File: src/rtl/cpu_ctrl_pkg.sv
`default_nettype none
// ============================================================================
// Package     : cpu_ctrl_pkg
// Description : Shared types, defaults and the round-robin pick helper used
//               by trigger_write_arbiter and other bus arbiters.
// Revision    : 1.0 - initial release
// ============================================================================
package cpu_ctrl_pkg;

  // Arbiter sequencer states
  typedef enum logic [0:0] {
    IDLE = 1'b0,
    HOLD = 1'b1
  } state_t;

  // Widest requester vector any arbiter built on rr_pick may use
  localparam int unsigned MAX_REQ        = 8;
  localparam int unsigned DEF_NR_OF_BITS = 2;
  localparam int unsigned DEF_HOLD_LIMIT = 4;

  // One-hot winner: first set bit of req scanning ptr, ptr+1, ... modulo n.
  // Only the low n bits of req are considered; returns 0 if none set.
  function automatic logic [MAX_REQ-1:0] rr_pick(
    input logic [MAX_REQ-1:0] req,
    input logic [2:0]         ptr,
    input int unsigned        n
  );
    logic [MAX_REQ-1:0] pick;
    logic [31:0]        idx;
    logic               found;
    pick  = '0;
    found = 1'b0;
    for (int unsigned k = 0; k < MAX_REQ; k++) begin
      if (k < n) begin
        idx = (32'(ptr) + k) % n;
        if (!found && req[idx[2:0]]) begin
          pick[idx[2:0]] = 1'b1;
          found          = 1'b1;
        end
      end
    end
    return pick;
  endfunction

endpackage
`default_nettype wire

File: src/rtl/rr_priority_picker.sv
`default_nettype none
// ============================================================================
// Module      : rr_priority_picker
// Description : Combinational round-robin scan. Returns the one-hot index of
//               the first active request at or after the start pointer.
// Ports       : i_req   - N request bits
//               i_ptr   - round-robin start index (0..N-1)
//               o_grant - one-hot winner, 0 when no request is active
// Revision    : 1.0 - initial release
// ============================================================================
module rr_priority_picker
  import cpu_ctrl_pkg::*;
#(
  parameter int unsigned N = 4
) (
  input  logic [N-1:0]                      i_req,
  input  logic [((N > 1) ? $clog2(N) : 1)-1:0] i_ptr,
  output logic [N-1:0]                      o_grant
);

  logic [MAX_REQ-1:0] w_req_ext;
  logic [MAX_REQ-1:0] w_pick_ext;

  assign w_req_ext  = MAX_REQ'(i_req);
  assign w_pick_ext = rr_pick(w_req_ext, 3'(i_ptr), N);
  assign o_grant    = w_pick_ext[N-1:0];

  // Bits above N are always zero; fold them so they are consumed.
  if (N < MAX_REQ) begin : g_pad
    logic w_unused_hi;
    assign w_unused_hi = |w_pick_ext[MAX_REQ-1:N];
  end

endmodule
`default_nettype wire

File: src/rtl/trigger_write_arbiter.sv
`default_nettype none
// ============================================================================
// Module      : trigger_write_arbiter
// Description : Round-robin write arbiter/sequencer for a shared trigger
//               register with clock enable. Optional lock gives one
//               requester back-to-back writes, bounded by HOLD_LIMIT.
// Ports       : i_clock, i_reset  - clock, synchronous active-high reset
//               i_req, i_lock     - per-requester request / lock
//               i_data_in         - packed write data, requester i at [i*W +: W]
//               o_grant, o_ack    - one-hot owner / one-cycle write ack
//               o_reg_d, o_reg_ce - register D and clock enable
//               o_busy, o_timeout - in HOLD / HOLD ended by limit
// Revision    : 1.0 - initial release
// ============================================================================
module trigger_write_arbiter
  import cpu_ctrl_pkg::*;
#(
  parameter int unsigned NR_OF_REQUESTERS = 4,
  parameter int unsigned NR_OF_BITS       = DEF_NR_OF_BITS,
  parameter int unsigned HOLD_LIMIT       = DEF_HOLD_LIMIT
) (
  input  logic                                   i_clock,
  input  logic                                   i_reset,
  input  logic [NR_OF_REQUESTERS-1:0]            i_req,
  input  logic [NR_OF_REQUESTERS-1:0]            i_lock,
  input  logic [NR_OF_REQUESTERS*NR_OF_BITS-1:0] i_data_in,
  output logic [NR_OF_REQUESTERS-1:0]            o_grant,
  output logic [NR_OF_REQUESTERS-1:0]            o_ack,
  output logic [NR_OF_BITS-1:0]                  o_reg_d,
  output logic                                   o_reg_ce,
  output logic                                   o_busy,
  output logic                                   o_timeout
);

  localparam int unsigned PTR_W = (NR_OF_REQUESTERS > 1) ? $clog2(NR_OF_REQUESTERS) : 1;
  localparam int unsigned HC_W  = $clog2(HOLD_LIMIT);
  localparam logic [HC_W-1:0]  C_HOLD_LAST = HC_W'(HOLD_LIMIT - 1);
  localparam logic [PTR_W-1:0] C_PTR_LAST  = PTR_W'(NR_OF_REQUESTERS - 1);

  // Registered state
  state_t                        r_state;
  logic [PTR_W-1:0]              r_ptr;
  logic [HC_W-1:0]               r_hold_cnt;
  logic [NR_OF_REQUESTERS-1:0]   r_grant;
  logic [NR_OF_REQUESTERS-1:0]   r_ack;
  logic [NR_OF_BITS-1:0]         r_reg_d;
  logic                          r_reg_ce;
  logic                          r_busy;
  logic                          r_timeout;

  // Next-state values
  state_t                        w_state_nxt;
  logic [PTR_W-1:0]              w_ptr_nxt;
  logic [HC_W-1:0]               w_hold_cnt_nxt;
  logic [NR_OF_REQUESTERS-1:0]   w_grant_nxt;
  logic [NR_OF_REQUESTERS-1:0]   w_ack_nxt;
  logic [NR_OF_BITS-1:0]         w_reg_d_nxt;
  logic                          w_reg_ce_nxt;
  logic                          w_busy_nxt;
  logic                          w_timeout_nxt;

  // Arbitration helpers
  logic [NR_OF_REQUESTERS-1:0]   w_pick;
  logic [PTR_W-1:0]              w_win_idx;
  logic [NR_OF_BITS-1:0]         w_win_data;
  logic [NR_OF_BITS-1:0]         w_own_data;
  logic                          w_win_lock;
  logic                          w_own_lock;
  logic                          w_own_req;

  rr_priority_picker #(
    .N (NR_OF_REQUESTERS)
  ) u_picker (
    .i_req   (i_req),
    .i_ptr   (r_ptr),
    .o_grant (w_pick)
  );

  // In HOLD r_grant is the owner's one-hot, so it doubles as the owner mask.
  always_comb begin
    w_win_idx  = '0;
    w_win_data = '0;
    w_own_data = '0;
    for (int unsigned i = 0; i < NR_OF_REQUESTERS; i++) begin
      if (w_pick[i]) begin
        w_win_idx  = PTR_W'(i);
        w_win_data = i_data_in[i*NR_OF_BITS +: NR_OF_BITS];
      end
      if (r_grant[i]) begin
        w_own_data = i_data_in[i*NR_OF_BITS +: NR_OF_BITS];
      end
    end
  end

  assign w_win_lock = |(w_pick & i_lock);
  assign w_own_lock = |(r_grant & i_lock);
  assign w_own_req  = |(r_grant & i_req);

  always_comb begin
    w_state_nxt    = r_state;
    w_ptr_nxt      = r_ptr;
    w_hold_cnt_nxt = r_hold_cnt;
    w_grant_nxt    = '0;
    w_ack_nxt      = '0;
    w_reg_d_nxt    = r_reg_d;
    w_reg_ce_nxt   = 1'b0;
    w_busy_nxt     = 1'b0;
    w_timeout_nxt  = 1'b0;
    case (r_state)
      IDLE: begin
        if (|w_pick) begin
          w_reg_d_nxt  = w_win_data;
          w_reg_ce_nxt = 1'b1;
          w_ack_nxt    = w_pick;
          w_grant_nxt  = w_pick;
          w_ptr_nxt    = (w_win_idx == C_PTR_LAST) ? '0 : w_win_idx + PTR_W'(1);
          if (w_win_lock) begin
            w_state_nxt    = HOLD;
            w_hold_cnt_nxt = '0;
            w_busy_nxt     = 1'b1;
          end
        end
      end
      HOLD: begin
        if (!w_own_lock || (r_hold_cnt == C_HOLD_LAST)) begin
          // Release: one bubble cycle; timeout only if lock was still held
          w_state_nxt   = IDLE;
          w_timeout_nxt = w_own_lock;
        end else begin
          w_hold_cnt_nxt = r_hold_cnt + HC_W'(1);
          w_grant_nxt    = r_grant;
          w_busy_nxt     = 1'b1;
          if (w_own_req) begin
            w_reg_d_nxt  = w_own_data;
            w_reg_ce_nxt = 1'b1;
            w_ack_nxt    = r_grant;
          end
        end
      end
      default: w_state_nxt = IDLE;
    endcase
  end

  always_ff @(posedge i_clock) begin
    if (i_reset) begin
      r_state    <= IDLE;
      r_ptr      <= '0;
      r_hold_cnt <= '0;
      r_grant    <= '0;
      r_ack      <= '0;
      r_reg_d    <= '0;
      r_reg_ce   <= 1'b0;
      r_busy     <= 1'b0;
      r_timeout  <= 1'b0;
    end else begin
      r_state    <= w_state_nxt;
      r_ptr      <= w_ptr_nxt;
      r_hold_cnt <= w_hold_cnt_nxt;
      r_grant    <= w_grant_nxt;
      r_ack      <= w_ack_nxt;
      r_reg_d    <= w_reg_d_nxt;
      r_reg_ce   <= w_reg_ce_nxt;
      r_busy     <= w_busy_nxt;
      r_timeout  <= w_timeout_nxt;
    end
  end

  assign o_grant   = r_grant;
  assign o_ack     = r_ack;
  assign o_reg_d   = r_reg_d;
  assign o_reg_ce  = r_reg_ce;
  assign o_busy    = r_busy;
  assign o_timeout = r_timeout;

endmodule
`default_nettype wire

File: config.mk
export PLATFORM = ihp-sg13g2
export DESIGN_NAME = trigger_write_arbiter
export DESIGN_NICKNAME = d
export VERILOG_FILES = /design/src/rtl/cpu_ctrl_pkg.sv /design/src/rtl/rr_priority_picker.sv /design/src/rtl/trigger_write_arbiter.sv
export SDC_FILE = /design/constraint.sdc
export NUM_CORES = 1
export LEC_CHECK = 0
export ABC_AREA = 1
export BUFFER_PORTS_ARGS = -buffer_cell sg13g2_buf_2
export CAP_MARGIN = 20
export CELL_PAD_IN_SITES_DETAIL_PLACEMENT = 2
export CELL_PAD_IN_SITES_GLOBAL_PLACEMENT = 2
export CORE_MARGIN = 25
export CORE_UTILIZATION = 36
export DETAILED_ROUTE_END_ITERATION = 10
export GPL_ROUTABILITY_DRIVEN = 0
export HOLD_SLACK_MARGIN = 0.02
export PLACE_DENSITY_LB_ADDON = 0.25
export SLEW_MARGIN = 20
export SYNTH_ARGS = -nofsm -noshare
export SYNTH_HDL_FRONTEND = slang
export SYNTH_SLANG_ARGS = --single-unit
File: constraint.sdc
create_clock -name i_clock -period 3.99 [get_ports i_clock]
set_input_delay 0.399 -clock i_clock [delete_from_list [all_inputs] [get_ports i_clock]]
set_output_delay 0.399 -clock i_clock [all_outputs]
set_load 0.005 [all_outputs]
* Word-level counts from Yosys, hierarchy flattened
Index checks and enable logic that the tools add are counted.
** Word-level totals
- Bits in registers :: 17
- Latch bits :: 0
- Memory bits (writable) :: 0
- Bits in read-only memories :: 0
- Input bits :: 18
- Output and inout bits :: 13
- Word-level logic and storage cells :: 113
- Memories kept :: 0
** Operators by class
- Add/subtract/negate cells :: 5
- Multipliers :: 0
- Divide/modulo/power cells :: 0
- Magnitude comparators :: 8
- Eq/ne operators :: 7
- Shifts and indexed selects :: 0
- Muxes and demuxes :: 57
- Bitwise logic cells :: 8
- Reduce and logical (&&, ||, !) cells :: 20
** Operators by type and width (number)
- $mux 2 :: 17
- $mux 4 :: 8
- $mux 1 :: 18
- $lt 2x4->1 const B :: 4
- $pmux 4 s2 :: 2
- $reduce_or 4->1 :: 4
- $and 4x4->4 :: 3
- $or 4x4->4 :: 3
- $bmux 1 s2 :: 4
- $demux 1 s2 :: 4
- $ge 2x1->1 const B :: 4
- $pmux 2 s2 :: 2
- $logic_and 1x1->1 :: 7
- $add 2x1->2 const B :: 3
- $ne 2x2->1 const B :: 3
- $reduce_and 3->1 :: 2
- $add 2x2->2 const B :: 2
- $eq 2x2->1 const B :: 2
- $logic_not 1->1 :: 4
- $ne 2x1->1 const B :: 2
- $pmux 1 s2 :: 2
- $reduce_or 3->1 :: 1
- $not 1->1 :: 2
- $reduce_and 2->1 :: 1
- $logic_or 1x1->1 :: 1

* Depth between registers and ports, before layout
Gate-level depths: netlist (run 1).
- Word-level depth :: 18
- Depth in mapped cells :: 18
- Gate-level depth less buffers :: 17

* By module
Synthesis (run 1) repeated with hierarchy kept, for this count alone.
** Second synthesis, totals
- Cells, all modules :: 205
- Area, all modules :: 2393.2 um^2
** By module, submodules not included
- trigger_write_arbiter :: instances 1, cells each 142, area an instance 1819.8 um^2, seq. area each 832.8 um^2
- rr_priority_picker :: instances 1, cells each 63, area an instance 573.4 um^2, seq. area each 0.0 um^2

* Worst setup path before layout (run 1)
No wires, ideal clock.
- Path type :: input port to flip-flop
- Start point :: input port i_req[0]
- End point :: register r_hold_cnt[1]
- Setup time :: 0.118 ns
- Data arrival time :: 1.268 ns
- Required time :: 3.872 ns
- Setup slack :: 2.604 ns
- Cell stages on the path :: 14
- Path buffers :: 0
- Path through :: nand2_1 -> nand2_2 -> nand2_2 -> nand2_2 -> nand2_2 -> nor2_1 -> nor2b_2 -> nand3_1 -> nand2_1 -> nor2b_2 -> nand2_2 -> nand2_2 -> nand2_1 -> nor2b_2
** On the way
- Cells in the longest elaborated chain, start to end :: 16
- Elaborated cells on any way between the ends :: 30
- Classes of those cells :: eq/ne: 2; mux: 15; bitwise: 4; reduce/logical: 9
** Ends and longest elaborated chain
- start: declaration :: line trigger_write_arbiter.sv:24 : input logic [NR_OF_REQUESTERS-1:0] i_req,
- $bmux 1 s2 :: line cpu_ctrl_pkg.sv:36 : if (!found && req[idx[2:0]]) begin
- $mux 1 (not written as such) :: line cpu_ctrl_pkg.sv:36
- $mux 1 :: line cpu_ctrl_pkg.sv:36
- $logic_not 1->1 :: line cpu_ctrl_pkg.sv:36
- $logic_and 1x1->1 :: line cpu_ctrl_pkg.sv:36
- $mux 1 :: line cpu_ctrl_pkg.sv:36
- $logic_not 1->1 :: line cpu_ctrl_pkg.sv:36
- $logic_and 1x1->1 :: line cpu_ctrl_pkg.sv:36
- $mux 1 :: line cpu_ctrl_pkg.sv:36
- $logic_not 1->1 :: line cpu_ctrl_pkg.sv:36
- $logic_and 1x1->1 :: line cpu_ctrl_pkg.sv:36
- $mux 4 (*) :: line cpu_ctrl_pkg.sv:36
- $and 4x4->4 :: line trigger_write_arbiter.sv:95 : assign w_win_lock = |(w_pick & i_lock);
- $reduce_or 4->1 :: line trigger_write_arbiter.sv:95
- $ne 2x2->1 (no source line)
- $reduce_and 3->1 (no source line) (*)
- end signal: assignment :: line trigger_write_arbiter.sv:158 : r_hold_cnt <= w_hold_cnt_nxt;
- end: declaration :: line trigger_write_arbiter.sv:43 : logic [HC_W-1:0] r_hold_cnt;
Mark *: on every way between the ends. The rest lies on a longest branch, timed or not. The select of a mux whose other input is x is not followed.
A chain may end at the register's enable or synchronous reset.

* Worst setup path in the final report (run 1)
- Start point :: register r_ptr[0]
- End point :: register r_reg_d[1] (netlist: o_reg_d[1])
** On the way
- Cells in the longest elaborated chain, start to end :: 18
- Elaborated cells on any way between the ends :: 56
- Classes of those cells :: add/sub: 3; order compare: 8; eq/ne: 1; mux: 29; bitwise: 3; reduce/logical: 12
** Ends and longest elaborated chain
- start: declaration :: line trigger_write_arbiter.sv:42 : logic [PTR_W-1:0] r_ptr;
- start signal: assignment :: line trigger_write_arbiter.sv:157 : r_ptr <= w_ptr_nxt;
- branches (longest 11 deep; another with $lt 2x4->1)
- $mux 4 (*) :: line cpu_ctrl_pkg.sv:36
- $mux 2 (4 in series) :: line trigger_write_arbiter.sv:85 : if (w_pick[i]) begin
- $mux 2 :: line trigger_write_arbiter.sv:111 : if (|w_pick) begin
- $pmux 2 s2 :: line trigger_write_arbiter.sv:109 : case (r_state)
- end signal: assignment :: line trigger_write_arbiter.sv:161 : r_reg_d <= w_reg_d_nxt;
- end: declaration :: line trigger_write_arbiter.sv:46 : logic [NR_OF_BITS-1:0] r_reg_d;
Mark *: on every way between the ends. The select of a mux whose other input is x is not followed.

==> flow_metrics.tcl, run 1 <==
set metrics [dict create \
    skew_ps 3.70 \
    whs_ps 371 \
    via_count 1322 \
    clockRootBuffer "buf_4" \
    cp-startpoint "r_ptr[0]" \
    drv_slew 0 \
    cts_setup_buffers 0 \
    final_common_cell "nand2_1" \
    first_pass_iters 4 \
    ys_seq_area_share_pct 35.4 \
    drc_errors 0 \
    fin_util_pct 44.1 \
    die_area_um2 17100 \
    status "finished, final reports clean" \
    cts_hold_buf 0 \
    syn_to_final_growth_pct 19.3 \
    period_share_pct 44.6 \
    io_pins 31 \
    track_usage_pct 5.00 \
    clk_latency_ps 190 \
    endpoint "o_reg_d[1]" \
    ff2ff_path_depth 16 \
    cts_tree "done" \
    port_buffers 30 \
    drtIter0Drc 82 \
    drv_fanout 0 \
    cts_buffers 5 \
    synth_seq_cells 17 \
    path_class "register to register" \
    worstPathMaxFanout 8 \
    drv_cap 0 \
    ant_nets 0 \
    grt_max_degree 9 \
    post_synth.cell_area_avg_um2 12.5 \
    diodes 0 \
    hold_viol_final 0 \
    design_area_um2 2810 \
    layout_common_cells "nand2_1 (50), buf_2 (30), nand3_1 (19), a21oi_1 (19)" \
    tightest_slew_ps 301 \
    start_kind "register" \
    final_cells 244 \
    num_rows 21 \
    synth_comb_area_leader "simple AND/OR/NAND/NOR gates" \
    total_power_mw 0.844 \
    die_y_um 131 \
    grt_pass1_vias 1448 \
    leakage_nw 224 \
    post_cts_resized 0 \
    final_nets 261 \
    taps 0 \
    worst_ep_required_time_ps 4070 \
    drive_above_1_share_pct 27.9 \
    worst_slack_ps 2210 \
    rsz0062_at_grt "no" \
    crit_path_end_kind "register" \
    timing.rr.start "r_ptr[0]" \
    clock-sinks 17 \
    worstPathArrival_ps 1860 \
    routed-wl-metal4_um 53 \
    cts_buffer_depth 2 \
    place_ws_ps 2220 \
    dieWidth_um 131 \
    wl_per_cell_um 25.5 \
    ir_worst_vdd_v 0.00319 \
    htreeDepth 2 \
    wl_metal3_mm 2.52 \
    antenna_found_initial 0 \
    yosysWarnings 1 \
    grt_pass1_wl_mm 9.78 \
    ff2ff_setup_slack_ps 2210 \
    path_clk_slew_ps 40 \
    fmax_mhz 562 \
    r2r-end "o_reg_d[1]" \
    initial_utilization_pct 37.0 \
    final.setup.tns_ps 0 \
    relSlewSlack_pct 88.0 \
    dp_hpwl_mm 5.12 \
    drt-total-wl_mm 6.22 \
    synthCells 188 \
    place_area_um2 2720 \
    synth_xor_area_share_pct 0 \
    netlist_area_um2 2360 \
    grt_overflow 0 \
    power_density_nw_per_um2 300 \
    synth-simple-area-share_pct 44.1 \
    core_um2 6360 \
    min_period_ps 1780 \
    synth-compound-area-share_pct 13.0 \
    vias_per_cell 5.42 \
    setup_viol 0 \
    dp_cells 236 \
    holdCritPathClass "register to register" \
    ys_types 24 \
    synth_mux_area_share_pct 0 \
    wirelength_metal2_mm 3.64 \
]
## metal layers
| layer | share of wire, % | global-route usage, % |
|---|---|---|
| Metal2 | 59 | 13.4 |
| Metal3 | 40 | 7.32 |
| Metal4 | 0.85 | 0 |
| Metal5 | 0 | 0 |
## where the power goes
part           total [mW]  internal (mW)  switching (mW)
Combinational       0.413          0.154           0.259
Clock              0.0933         0.0483          0.0448
Sequential          0.337          0.307          0.0309
## worst min path at each step
stage	startpoint	end	slack, ps	depth (start not counted)
after floorplan	r_hold_cnt[0]	r_hold_cnt[0]	330	2
after global placement	r_hold_cnt[0]	r_hold_cnt[0]	360	2
after detailed placement	r_hold_cnt[0]	r_hold_cnt[0]	360	2
after CTS	r_hold_cnt[0]	r_hold_cnt[0]	370	2
after global routing	i_reset	o_busy	380	2
final	r_hold_cnt[0]	r_hold_cnt[0]	370	2
## Yosys cell counts
cell	number	area share, %
inv_2	2	0.62
nand4_1	1	0.46
tiehi	1	0.31
inv_1	12	2.8
buf_1	2	0.62
nor2b_1	5	1.9
o21ai_1	6	2.3
nor2b_2	4	2.2
nand2_1	50	15
buf_16	1	1.9
dfrbpq_1	17	35
nand3_1	19	7.3
and2_1	1	0.39
nand2b_1	1	0.39
nor3_1	1	0.39
a21oi_1	19	7.3
inv_4	1	0.46
nor2_1	10	3.1
nand3b_1	2	1.1
inv_8	1	0.77
nor2_2	10	4.6
a22oi_1	6	2.8
nand2_2	15	6.9
a221oi_1	1	0.62
## worst max-delay path, stage by stage (launching register included)
cell and delay [ps]:
dfrbpq_1 220, buf_1 240, inv_8 70, nand2_1 50
nand2_2 70, nand2_2 50, nand2_2 90, nand2_2 60
nor2_1 40, nor2b_2 50, nand3_1 260, nor2_2 150
nand2_2 70, nand2_2 80, nand3b_1 100, nand2_1 60
nor2_2 40
## flip-flops by register name, summed over array words and instances (netlist names)
| register | cells |
|---|---|
| o_timeout | 1 |
| o_ack | 4 |
| o_busy | 1 |
| o_grant | 4 |
| o_reg_ce | 1 |
| o_reg_d | 2 |
| r_hold_cnt | 2 |
| r_ptr | 2 |
## final cells by class
| cell class | count | area, um^2 |
|---|---|---|
| inverter | 16 | 109 |
| timing repair buffer | 35 | 308 |
| tie | 17 | 123 |
| sequential | 17 | 833 |
| clock buffer | 5 | 72.6 |
| clock inverter | 3 | 16.3 |
| fill | 469 | 3550 |
| multi-input combinational | 151 | 1350 |
## kinds of logic after synthesis
logic type             count (synthesis)
buffers and inverters                 19
AO/OA/AOI/OAI                         32
flip-flops                            17
AND/OR/NAND/NOR                      119
other                                  1
(Power assumes the default switching activity.)
==> run 2, diff against run 1 <==
--- a/config.mk
+++ b/config.mk
@@ -11,7 +11,7 @@
 export CELL_PAD_IN_SITES_DETAIL_PLACEMENT = 2
 export CELL_PAD_IN_SITES_GLOBAL_PLACEMENT = 2
 export CORE_MARGIN = 25
-export CORE_UTILIZATION = 36
+export CORE_UTILIZATION = 33
 export DETAILED_ROUTE_END_ITERATION = 10
 export GPL_ROUTABILITY_DRIVEN = 0
 export HOLD_SLACK_MARGIN = 0.02
==> constraint.sdc (replaced) <==
create_clock -name i_clock -period 1.7 [get_ports i_clock]
set_input_delay 0.17 -clock i_clock [delete_from_list [all_inputs] [get_ports i_clock]]
set_output_delay 0.17 -clock i_clock [all_outputs]
set_load 0.005 [all_outputs]
==> flow_metrics.tcl, run 2 (synthesis gave the netlist of run 1 again) <==
set metrics [dict create \
    drive_above_1_share_pct 29.1 \
    grt_max_degree 9 \
    comb_power_share_pct 53.6 \
    first_pass_iters 4 \
    clk_latency_ps 190 \
    drv_fanout 0 \
    final_cells 261 \
    power_frac_clock_pct 10.1 \
    htreeDepth 2 \
    drc_errors 0 \
    status "finished, final reports clean" \
    leakage_nw 237 \
    drv_slew 0 \
    p_sw_share_pct 39.6 \
    wl_per_cell_um 26.4 \
    grt_pass1_wl_mm 10.5 \
    min_period_ps 1560 \
    io_pins 31 \
    worstPathMaxFanout 8 \
    drt-total-wl_mm 6.89 \
    diodes 0 \
    final_common_cell "nand2_1" \
    whs_ps 150 \
    crit_path_end_kind "register" \
    die_area_um2 18100 \
    seqPwrFrac_pct 36.3 \
    grt_overflow 0 \
    grt_pass1_vias 1516 \
    path_clk_slew_ps 40 \
    dp_hpwl_mm 5.74 \
    cts_buffer_depth 2 \
    taps 0 \
    die_y_um 134 \
    tightest_slew_ps 202 \
    internal_power_mw 1.30 \
    drv_cap 0 \
    initial_utilization_pct 35.3 \
    num_rows 21 \
    antenna_found_initial 0 \
    via_count 1427 \
    final_nets 278 \
    fmax_mhz 641 \
    vias_per_cell 5.47 \
    worst_ep_required_time_ps 1770 \
    fill_cells 479 \
    place_ws_ps -12.3 \
    syn_to_final_growth_pct 26.2 \
    dp_cells 240 \
    cts_tree "done" \
    total_power_mw 2.16 \
    ant_nets 0 \
    path_class "register to register" \
    start_kind "register" \
    worstPathArrival_ps 1630 \
    clockRootBuffer "buf_4" \
    clock-sinks 17 \
    port_buffers 30 \
    cts_buffers 5 \
    top_layer "Metal5" \
    dieWidth_um 134 \
    power_density_nw_per_um2 727 \
    hold_viol_final 0 \
    ir_worst_vdd_v 0.00897 \
    wl_metal3_mm 3.04 \
    holdCritPathClass "primary input to register" \
    track_usage_pct 5.20 \
    power.switching_mw 0.855 \
    wirelength_metal2_mm 3.76 \
    routed-wl-metal4_um 90 \
    period_share_pct 91.7 \
    setup_viol 0 \
    relSlewSlack_pct 92.0 \
    worst_slack_ps 141 \
    layout_common_cells "nand2_1 (50), buf_2 (33), nand3_1 (19), a21oi_1 (19), tiehi (17)" \
    core_um2 6670 \
    skew_ps 5.52 \
    drtIter0Drc 69 \
]
==> run 2: changes by cell type in the layout (fill, tap and decap cells not counted), sizes merged <==
cell / change
buf: +17
==> run 2: path summary, 6_finish.rpt <==
kind | startpoint | end | depth (start not counted) | slack [ps]
worst max-delay path | r_ptr[0] | o_reg_d[0] | 15 | 140
worst max register to register | r_ptr[0] | o_reg_d[0] | 15 | 140
worst min-delay path | i_reset | o_grant[2] | 2 | 150
worst min register to register | r_ptr[1] | r_ptr[1] | 2 | 380
==> run 2: stage by stage <==
| step | util (%) | cell area (um^2) | setup TNS, ps |
|---|---|---|---|
| floorplan | - | 2470 | 0 |
| global placement | 41.5 | 2770 | 0 |
| detailed placement | 41.5 | 2770 | -12.3 |
| CTS | 43.1 | 2880 | 0 |
| global route | 44.6 | 2970 | -53.2 |
| finish | 44.6 | 2970 | 0 |
==> run 2: cell type report <==
type	instances	area [um^2]	share of cell area [%]
Multi-Input combinational cell	151	1350	45.3
Sequential cell	17	836	28.1
Timing Repair Buffer	52	468	15.8
Tie cell	17	123	4.15
Inverter	16	109	3.66
Clock buffer	5	72.6	2.44
Clock inverter	3	16.3	0.549
==> run 2: per-layer routing <==
| metal | up-vias | global-route usage, % |
|---|---|---|
| Metal5 | - | 0 |
| Metal4 | 2 | 0 |
| Metal3 | 12 | 8.50 |
| Metal2 | 658 | 12.8 |
| Metal1 | 755 | - |
==> run 2: repair_timing <==
action | CTS | global route
endpoints found under the hold margin | 0 | 0
endpoints found under the setup margin | 2 | 8
gates resized for setup | 0 | 3
hold buffers | 0 | 0
pin swaps | 0 | 5
setup buffers | 2 | 11
==> run 2: critical path: stages, from the launching register on <==
cell and delay, ps:
dfrbpq_2 210, buf_8 90, inv_8 30, nand2_1 50, nand2_1 80, nand2_1 50, nand2_1 90, nor2_2 150
nand3_1 100, nand3_1 70, buf_4 110, buf_2 100, a22oi_1 80, a21oi_1 110, nor2_2 70, nor2_2 50
==> run 2: power groups by stage <==
stage          combinational [mW]  clock, mW  sequential [mW]
2_1_floorplan               0.703          0            0.792
3_3_place_gp                0.989          0            0.787
6_report                     1.16      0.217            0.784
4_1_cts                      1.07      0.224            0.785
3_5_place_dp                 1.03          0            0.792
5_1_grt                      1.29      0.245            0.793
==> run 3, diff against run 2 <==
--- a/config.mk
+++ b/config.mk
@@ -11,7 +11,8 @@
 export CELL_PAD_IN_SITES_DETAIL_PLACEMENT = 2
 export CELL_PAD_IN_SITES_GLOBAL_PLACEMENT = 2
 export CORE_MARGIN = 25
-export CORE_UTILIZATION = 33
+export CORE_UTILIZATION = 34
+export CTS_BUF_LIST = sg13g2_buf_8
 export DETAILED_ROUTE_END_ITERATION = 10
 export GPL_ROUTABILITY_DRIVEN = 0
 export HOLD_SLACK_MARGIN = 0.02
==> flow_metrics.tcl, run 3 (synthesis gave the netlist of run 1 again) <==
set metrics [dict create \
    layout_common_cells "nand2_1 (49), buf_2 (31), nand3_1 (19), a21oi_1 (19), tiehi (17)" \
    drv_cap 0 \
    first_pass_iters 4 \
    total_power_mw 2.25 \
    drtIter0Drc 58 \
    crit_slowest_cell "dfrbpq_2" \
    holdCritPathClass "primary input to register" \
    clock-sinks 17 \
    leakage_nw 229 \
    fin_util_pct 45.4 \
    globalRoutemetal2Util_pct 13.4 \
    drive_above_1_share_pct 28.4 \
    initial_utilization_pct 35.9 \
    htreeDepth 2 \
    relSlewSlack_pct 90.4 \
    grt_use_metal3_pct 8.31 \
    fmax_mhz 619 \
    cts_hold_buf 0 \
    ir_worst_vdd_v 0.00939 \
    taps 0 \
    diodes 0 \
    grt_pass1_vias 1528 \
    vias_per_cell 5.60 \
    clk_latency_ps 140 \
    cts_buffers 5 \
    setup_viol 0 \
    track_usage_pct 5.30 \
    ant_nets 0 \
    path_class "register to register" \
    dp_hpwl_mm 5.48 \
    port_buffers 30 \
    drv_fanout 0 \
    power_density_nw_per_um2 757 \
    final_common_cell "nand2_1" \
    skew_ps 2.72 \
    min_period_ps 1610 \
    grt_overflow 0 \
    via_count 1438 \
    ff2ff_setup_slack_ps 90 \
    worst_ep_required_time_ps 1720 \
    hold_viol_final 0 \
    io_pins 31 \
    cts_buffer_depth 2 \
    start_kind "register" \
    cpMostUsedCell "nor2_2" \
    use_metal4_pct 0.0520 \
    die_area_um2 17700 \
    num_rows 21 \
    worstPathArrival_ps 1640 \
    path_clk_slew_ps 30 \
    worstPathMaxFanout 8 \
    syn_to_final_growth_pct 26.4 \
    dieWidth_um 133 \
    status "finished, final reports clean" \
    cts_tree "done" \
    crit_path_end_kind "register" \
    antenna_found_initial 0 \
    tightest_slew_ps 241 \
    grt_pass1_wl_mm 10.5 \
    period_share_pct 95.0 \
    cp_cell_sequence "buf_8 > nand2_2 > inv_4 > nor2_2 > nand2_2 > nand2_2 > nor2_2 > buf_1 > nand3_1 > nand3_1 > buf_1 > a22oi_1 > a21oi_1 > nor2_2 > nor2_2" \
    clockRootBuffer "buf_8" \
    drc_errors 0 \
    die_y_um 133 \
    slowest_delay_ps 200 \
    core_um2 6550 \
    drt-total-wl_mm 6.95 \
    final_nets 274 \
    drv_slew 0 \
    busiest_layer "Metal2" \
    grt_max_degree 9 \
    wl_per_cell_um 27.0 \
]
-- run 3: changes by cell type in the layout (fill, tap and decap cells not counted), sizes merged --
cell,before,now
buf,57,53
-- run 3: worst max-delay path, delay by kind of cell, from the launching register on --
| kind | cells | cell delay, ps |
|---|---|---|
| AO/OA/AOI/OAI | 2 | 220 |
| buffers and inverters | 4 | 410 |
| flip-flops | 1 | 200 |
| AND/OR/NAND/NOR | 9 | 660 |
-- run 3: final cells by class --
class / count / area, um^2
Clock inverter: 3 / 16.3
Fill cell: 482 / 3580
Clock buffer: 5 / 118
Multi-Input combinational cell: 151 / 1350
Sequential cell: 17 / 836
Inverter: 16 / 112
Tie cell: 17 / 123
Timing Repair Buffer: 48 / 421
-- run 3: worst paths after layout --
kind / depth (start not counted) / startpoint / endpoint
worst max-delay path: 15 / r_ptr[0] / o_reg_d[0]
worst min-delay path: 2 / i_reset / r_ptr[1]
worst max register to register: 15 / r_ptr[0] / o_reg_d[0]
worst min register to register: 2 / r_ptr[1] / r_ptr[1]
-- run 3: power breakdown --
part           switching, mW  internal [mW]  total, mW
Combinational          0.700          0.427       1.13
Clock                  0.123          0.222      0.345
Sequential            0.0575          0.725      0.782
-- run 3: metal layers --
layer	vias up	wire length (um)
Metal1	746	-
Metal5	-	0
Metal2	670	3820
Metal4	0	141
Metal3	22	2990
-- run 3: what timing repair did --
item                                    in CTS  in global routing
setup buffers                                0                  8
endpoints found under the hold margin        0                  0
endpoints found under the setup margin       0                  8
resized for setup                            0                  5
-- run 3: per-stage QoR --
step	setup WS (ps)	cell area (um^2)	TNS [ps]	std cells	hold WS, ps
finish	85.0	2980	0	257	196
global route	-45.3	2980	-167	257	205
CTS	3.50	2900	0	249	187
detailed placement	27.8	2760	0	241	342
global placement	93.8	2760	0	241	343
floorplan	373	2470	0	204	223
